<file path="src/rtl/fpga_ctrl_pkg.sv">
// Shared types and default widths for the FPGA controller write path.
// Latency: n/a (declarations only).
// Backpressure: n/a.
package fpga_ctrl_pkg;

    localparam int DEF_DATA_W         = 32;
    localparam int DEF_HALF_W         = 16;
    localparam int DEF_MEM_ADDR_W     = 10;
    localparam int DEF_INSTR_ADDR_W   = 8;
    localparam int DEF_REG_ADDR_W     = 5;
    localparam int DEF_TIMEOUT_CYCLES = 255;

    typedef enum logic [1:0] {
        TGT_INSTR = 2'd0,
        TGT_REG   = 2'd1,
        TGT_MEM   = 2'd2,
        TGT_NONE  = 2'd3
    } tgt_e;

    typedef logic [1:0] state_t;
    localparam state_t ST_IDLE  = 2'd0;
    localparam state_t ST_WRITE = 2'd1;
    localparam state_t ST_DONE  = 2'd2;

endpackage

</file>
<file path="src/rtl/key_edge.sv">
// Rising-edge detector for an already-synchronised key level.
// Latency: combinational edge, one-cycle history register.
// Backpressure: none; an edge not consumed in its cycle is lost.
module key_edge (
    input  logic clock,
    input  logic reset,
    input  logic key,
    output logic rise
);

    logic prev_q, prev_d;

    always_comb begin
        prev_d = key;
    end

    always_ff @(posedge clock) begin
        if (!reset) begin
            prev_q <= 1'b0;
        end else begin
            prev_q <= prev_d;
        end
    end

    assign rise = key & ~prev_q;

endmodule

</file>
<file path="src/rtl/info_writer.sv">
// Assembles a 32-bit word from switch halves and issues one write (INFO_WRITER_AUTO_INCREMENT_EN adds an address pointer).
// Latency: commit edge to wr_valid 1 cycle; wr_ready to done 1 cycle.
// Backpressure: holds wr_valid/target/addr/data until wr_ready, aborting with error after TIMEOUT_CYCLES.
module info_writer
    import fpga_ctrl_pkg::*;
#(
    parameter int DATA_W         = DEF_DATA_W,
    parameter int HALF_W         = DEF_HALF_W,
    parameter int MEM_ADDR_W     = DEF_MEM_ADDR_W,
    parameter int INSTR_ADDR_W   = DEF_INSTR_ADDR_W,
    parameter int REG_ADDR_W     = DEF_REG_ADDR_W,
    parameter int TIMEOUT_CYCLES = DEF_TIMEOUT_CYCLES
) (
    input  logic                  clock,
    input  logic                  reset,
    input  logic [HALF_W-1:0]     switches,
    input  logic                  key_load_lo,
    input  logic                  key_load_hi,
    input  logic                  key_commit,
    input  logic [1:0]            select,
    input  logic [MEM_ADDR_W-1:0] address,
    output logic                  wr_valid,
    input  logic                  wr_ready,
    output logic [1:0]            wr_target,
    output logic [MEM_ADDR_W-1:0] wr_addr,
    output logic [DATA_W-1:0]     wr_data,
    output logic                  busy,
    output logic                  done,
    output logic                  error
);

    localparam int CNT_W = $clog2(TIMEOUT_CYCLES + 1);
    localparam logic [CNT_W-1:0] CNT_LAST = CNT_W'(TIMEOUT_CYCLES - 1);
    localparam logic [MEM_ADDR_W-1:0] INSTR_MASK = MEM_ADDR_W'((1 << INSTR_ADDR_W) - 1);
    localparam logic [MEM_ADDR_W-1:0] REG_MASK   = MEM_ADDR_W'((1 << REG_ADDR_W) - 1);
    localparam logic [MEM_ADDR_W-1:0] MEM_MASK   = {MEM_ADDR_W{1'b1}};

    typedef struct packed {
        logic [1:0]            tgt;
        logic [MEM_ADDR_W-1:0] addr;
    } wr_hdr_t;

    logic lo_rise, hi_rise, commit_rise;

    key_edge u_edge_lo     (.clock(clock), .reset(reset), .key(key_load_lo), .rise(lo_rise));
    key_edge u_edge_hi     (.clock(clock), .reset(reset), .key(key_load_hi), .rise(hi_rise));
    key_edge u_edge_commit (.clock(clock), .reset(reset), .key(key_commit),  .rise(commit_rise));

    state_t                state_q, state_d;
    logic [CNT_W-1:0]      cnt_q, cnt_d;
    logic                  err_q, err_d;
    wr_hdr_t               hdr_q, hdr_d;
    logic [DATA_W-1:0]     word_q, word_d;
    logic [MEM_ADDR_W-1:0] raw_addr, req_addr;
    logic                  req_bad;

`ifdef INFO_WRITER_AUTO_INCREMENT_EN
    logic [MEM_ADDR_W-1:0] ptr_q, ptr_d;
    logic                  ptr_vld_q, ptr_vld_d;
    logic [1:0]            sel_q, sel_d;

    // A select change invalidates the pointer so the next commit reloads from the address port.
    always_comb begin
        ptr_d     = ptr_q;
        ptr_vld_d = ptr_vld_q;
        sel_d     = select;
        if (select != sel_q) begin
            ptr_vld_d = 1'b0;
        end else if (state_q == ST_DONE) begin
            ptr_vld_d = 1'b1;
            case (hdr_q.tgt)
                TGT_INSTR: ptr_d = (hdr_q.addr + MEM_ADDR_W'(1)) & INSTR_MASK;
                TGT_REG:   ptr_d = (hdr_q.addr == REG_MASK) ? MEM_ADDR_W'(1)
                                                            : hdr_q.addr + MEM_ADDR_W'(1);
                default:   ptr_d = (hdr_q.addr + MEM_ADDR_W'(1)) & MEM_MASK;
            endcase
        end
    end

    always_ff @(posedge clock) begin
        if (!reset) begin
            ptr_q     <= '0;
            ptr_vld_q <= 1'b0;
            sel_q     <= '0;
        end else begin
            ptr_q     <= ptr_d;
            ptr_vld_q <= ptr_vld_d;
            sel_q     <= sel_d;
        end
    end

    assign raw_addr = ptr_vld_q ? ptr_q : address;
`else
    assign raw_addr = address;
`endif

    always_comb begin
        case (select)
            TGT_INSTR: req_addr = raw_addr & INSTR_MASK;
            TGT_REG:   req_addr = raw_addr & REG_MASK;
            default:   req_addr = raw_addr & MEM_MASK;
        endcase
        // Register 0 is hardwired to zero, so a write to it is refused.
        req_bad = (select == TGT_NONE) || ((select == TGT_REG) && (req_addr == '0));
    end

    always_comb begin
        word_d = word_q;
        if (state_q != ST_WRITE) begin
            if (lo_rise) word_d[HALF_W-1:0]      = switches;
            if (hi_rise) word_d[DATA_W-1:HALF_W] = switches;
        end
    end

    always_comb begin
        state_d = state_q;
        cnt_d   = cnt_q;
        err_d   = err_q;
        hdr_d   = hdr_q;
        case (state_q)
            ST_IDLE: begin
                if (commit_rise) begin
                    if (req_bad) begin
                        err_d = 1'b1;
                    end else begin
                        hdr_d.tgt  = select;
                        hdr_d.addr = req_addr;
                        err_d      = 1'b0;
                        cnt_d      = '0;
                        state_d    = ST_WRITE;
                    end
                end
            end
            ST_WRITE: begin
                if (wr_ready) begin
                    state_d = ST_DONE;
                end else if (cnt_q == CNT_LAST) begin
                    err_d   = 1'b1;
                    cnt_d   = '0;
                    state_d = ST_IDLE;
                end else begin
                    cnt_d = cnt_q + CNT_W'(1);
                end
            end
            ST_DONE: begin
                cnt_d   = '0;
                state_d = ST_IDLE;
            end
            default: begin
                cnt_d   = '0;
                state_d = ST_IDLE;
            end
        endcase
    end

    always_ff @(posedge clock) begin
        if (!reset) begin
            state_q <= ST_IDLE;
            cnt_q   <= '0;
            err_q   <= 1'b0;
            hdr_q   <= '0;
            word_q  <= '0;
        end else begin
            state_q <= state_d;
            cnt_q   <= cnt_d;
            err_q   <= err_d;
            hdr_q   <= hdr_d;
            word_q  <= word_d;
        end
    end

    assign wr_valid  = (state_q == ST_WRITE);
    assign busy      = (state_q != ST_IDLE);
    assign done      = (state_q == ST_DONE);
    assign error     = err_q;
    assign wr_target = hdr_q.tgt;
    assign wr_addr   = hdr_q.addr;
    assign wr_data   = word_q;

endmodule
</file>
<file path="config.mk">
export PLATFORM = asap7
export DESIGN_NAME = info_writer
export DESIGN_NICKNAME = d
export VERILOG_FILES = /design/src/rtl/fpga_ctrl_pkg.sv /design/src/rtl/key_edge.sv /design/src/rtl/info_writer.sv
export SDC_FILE = /design/constraint.sdc
export NUM_CORES = 1
export LEC_CHECK = 0
export ABC_AREA = 1
export BUFFER_PORTS_ARGS = -buffer_cell BUFx2_ASAP7_75t_R
export CORE_UTILIZATION = 40
export CORNER = WC
export DETAILED_ROUTE_END_ITERATION = 8
export PLACE_DENSITY = 0.68
export SYNTH_ARGS = -nofsm -noshare
export SYNTH_HDL_FRONTEND = slang
export SYNTH_SLANG_ARGS = --single-unit
export TNS_END_PERCENT = 5
</file>
<file path="constraint.sdc">
# times in ps, capacitances in fF
create_clock -name clock -period 380 [get_ports clock]
set_input_delay 19 -clock clock [delete_from_list [all_inputs] [get_ports clock]]
set_output_delay 19 -clock clock [all_outputs]
set_load 0.5 [all_outputs]
</file>
==> flow_metrics.env <==
export IMPL_status="finished, final reports clean"
export IMPL_power_density_mw_per_mm2=6030
export IMPL_drt_iter0_drc=76
export IMPL_pin_count=82
export IMPL_wire_per_inst_um=1.53
export IMPL_min_from="switches[5]"
export IMPL_grt_pass1_wl_um=1460
export IMPL_grt_pass1_vias=3219
export IMPL_async_flop_share=0
export IMPL_rr_endpoint="error"
export IMPL_cp_required_ps=447
export IMPL_period_minus_slack_ps=363
export IMPL_ys_warn_count=1
export IMPL_path_cells="INVx2, NAND2x2, INVx3, AO21x2, BUFx2, NOR2x1, NAND2x1, AOI21x1"
export IMPL_avgSynthCellArea_sq_um=0.120
export IMPL_start_kind="flip-flop"
export IMPL_num_nets_final=508
export IMPL_worst_setup_path_end_kind="flip-flop"
export IMPL_start_util=0.413
export IMPL_ys_types=24
export IMPL_worst_slew_pin_slew_ps=201
export IMPL_die_area_sq_um=158
export IMPL_drive_gt1_frac=0.441
export IMPL_slew_headroom=0.372
export IMPL_htree_levels=3
export IMPL_port_buffers=81
export IMPL_final_area_sq_um=55.1
export IMPL_via_count=3160
export IMPL_rr_startpoint="state_q[0]"
export IMPL_post_route_worst_setup_slack_ps=17.3
export IMPL_fmax_mhz=2760
export IMPL_min_path_type="in2reg"
export IMPL_ir_drop_mv=2.14
export IMPL_die_w_um=12.6
export IMPL_drt_pass1_iter_count=2
export IMPL_yosys_most_used_dff="DFFHQNx1"
export IMPL_grt_use_total=0.0693
export IMPL_swShare=0.271
export IMPL_syn_inst=372
export IMPL_synth_top_cell_area_share=0.379
export IMPL_fin_setup_tns_ps=0
export IMPL_clk_pin_slew_ps=45
export IMPL_p_clk_frac=0.311
export IMPL_drtAntennaViolNets=0
export IMPL_yosysSeqAreaShare=0.379
export IMPL_fin_crit_sh=0.955
export IMPL_drc=0
export IMPL_cts_tree="done"
export IMPL_arrival_ps=430
export IMPL_p_seq_frac=0.472
export IMPL_power_uw=332
export IMPL_gr_total_overflow=0
export IMPL_clk_path_buf_depth=2
export IMPL_netlist_top_cells_area="DFFHQNx1 38%, NAND2x1 9.0%, OA211x2 8.4%"
export IMPL_diodes=0
export IMPL_crit_start="state_q[0]"
export IMPL_dp_final_hpwl_um=595
export IMPL_syn_num_nets=406
export IMPL_die_h_um=12.6
export IMPL_rsz0062_at_grt="no"
export IMPL_synthToLayoutAreaGrowth_pct=23.4
export IMPL_viasPerCell=5.70
export IMPL_placed_area_sq_um=50.0
export IMPL_reg2regPathDepth=8
export IMPL_endpoint="error"
export IMPL_rows=38
export IMPL_synth_most_common_cell="INVx1"
export IMPL_netlist_area_sq_um=44.6
export IMPL_maxSlewViolCount=0
export IMPL_p_sw_uw=90.0
export IMPL_cap_violations=0
export IMPL_clock_latency_ps=92
export IMPL_leakage_nw=629
export IMPL_wl_um=849
export IMPL_crit_slowest_cell="DFFHQNx1"
export IMPL_cts_sinks=58
export IMPL_ctsResizeCount=0
export IMPL_hold_viol=0
export IMPL_worstSetupPathType="reg2reg"
export IMPL_place_ws_ps=7.86
export IMPL_coreArea_sq_um=108
export IMPL_internal_power_uw=241
export IMPL_numCtsBuffers=9
export IMPL_grt_max_degree=33
export IMPL_pwr_share_comb=0.217
export IMPL_ys_top_cells_by_count="78 x INVx1, 58 x DFFHQNx1, 46 x NAND2x1"
export IMPL_nFillCells=575
export IMPL_r2r_setup_slack_ps=17
export IMPL_setup_violations=0
export IMPL_ys_ff_latch=58
export IMPL_skew_ps=8.47
export IMPL_cp_max_fo=6
export IMPL_routabilityCongestion=0.520
export IMPL_yosys_area_top_type="DFFHQNx1"
export IMPL_root_buffer="BUFx2"
export IMPL_crit_path_max_incr_delay_ps=103
[sequential cells by signal (all words and copies together) (netlist names)]
signal,count
cnt_q,8
u_edge_lo.prev_q,1
state_q,2
wr_target,2
error,1
wr_data,32
u_edge_hi.prev_q,1
wr_addr,10
u_edge_commit.prev_q,1
[layout make-up]
| class | count | area, sq um | area share |
|---|---|---|---|
| clock buffer | 15 | 1.57 | 0.0286 |
| inverter | 80 | 3.56 | 0.0646 |
| multi-input combinational | 185 | 20.4 | 0.370 |
| sequential | 58 | 16.9 | 0.307 |
| tap | 76 | 2.22 | 0.0402 |
| timing repair buffer | 140 | 10.5 | 0.190 |
[worst max-delay path: cells and delay by family (launching register included)]
kind | cells | cell delay (ps)
AOI/OAI and AO/OA | 2 | 61
and+or+nand+nor | 3 | 76
DFF | 1 | 103
buffers and inverters | 3 | 99
[stage by stage]
step,hold slack [ps],cells,util
2_1_floorplan,22.9,372,-
3_3_place_gp,58.5,492,0.463
3_5_place_dp,58.4,492,0.463
4_1_cts,0.0255,549,0.507
5_1_grt,1.62,554,0.510
6_report,7.38,554,0.510
[power groups by stage]
stage / sequential [mW] / combinational (mW) / clock (mW)
global route: 0.157 / 0.0769 / 0.110
global placement: 0.162 / 0.0653 / 0
finish: 0.157 / 0.0721 / 0.103
CTS: 0.157 / 0.0721 / 0.105
detailed placement: 0.163 / 0.0654 / 0
floorplan: 0.162 / 0.0527 / 0
[per-layer routing]
layer	GRT usage	vias to the layer above	wire length [um]
M4	0.0345	43	86
M7	0	-	0
M3	0.128	155	383
M1	-	1334	-
M2	0.152	1628	344
M6	0	0	0
M5	0.0267	0	35
[kinds of logic (layout without fill, tap and decap cells)]
group,count (synthesis),count (layout),synth area share
AOI/OAI and AO/OA,87,87,0.227
buffers and inverters,129,235,0.165
DFF,58,58,0.379
xor gates and xnor gates,5,5,0.0180
and+or+nand+nor,93,93,0.211
[what timing repair did]
action / CTS / global route
setup endpoints to repair: 3 / 0
setup buffers: 1 / 0
hold buffers: 41 / 5
hold endpoints to repair: 32 / 8
[worst min path at each step]
stage	endpoint	cells past startpoint
final	wr_data[21]	4
after floorplan	state_q[1]	1
after global routing	wr_data[5]	4
after detailed placement	u_edge_hi.prev_q	2
after global placement	u_edge_lo.prev_q	2
after CTS	wr_data[2]	4
[cell usage in the layout, fill, tap and decap left out, types with 8 or more instances in the layout]
| cell | netlist | final |
|---|---|---|
| AND2x2 | 8 | 8 |
| AOI21x1 | 25 | 25 |
| BUFx2 | 45 | 145 |
| DFFHQNx1 | 58 | 58 |
| INVx1 | 78 | 77 |
| NAND2x1 | 46 | 46 |
| NAND3x1 | 16 | 16 |
| NOR2x1 | 16 | 16 |
| OA211x2 | 32 | 32 |
| OAI21x1 | 24 | 24 |
No activity file was read; power rests on OpenSTA's default activity.
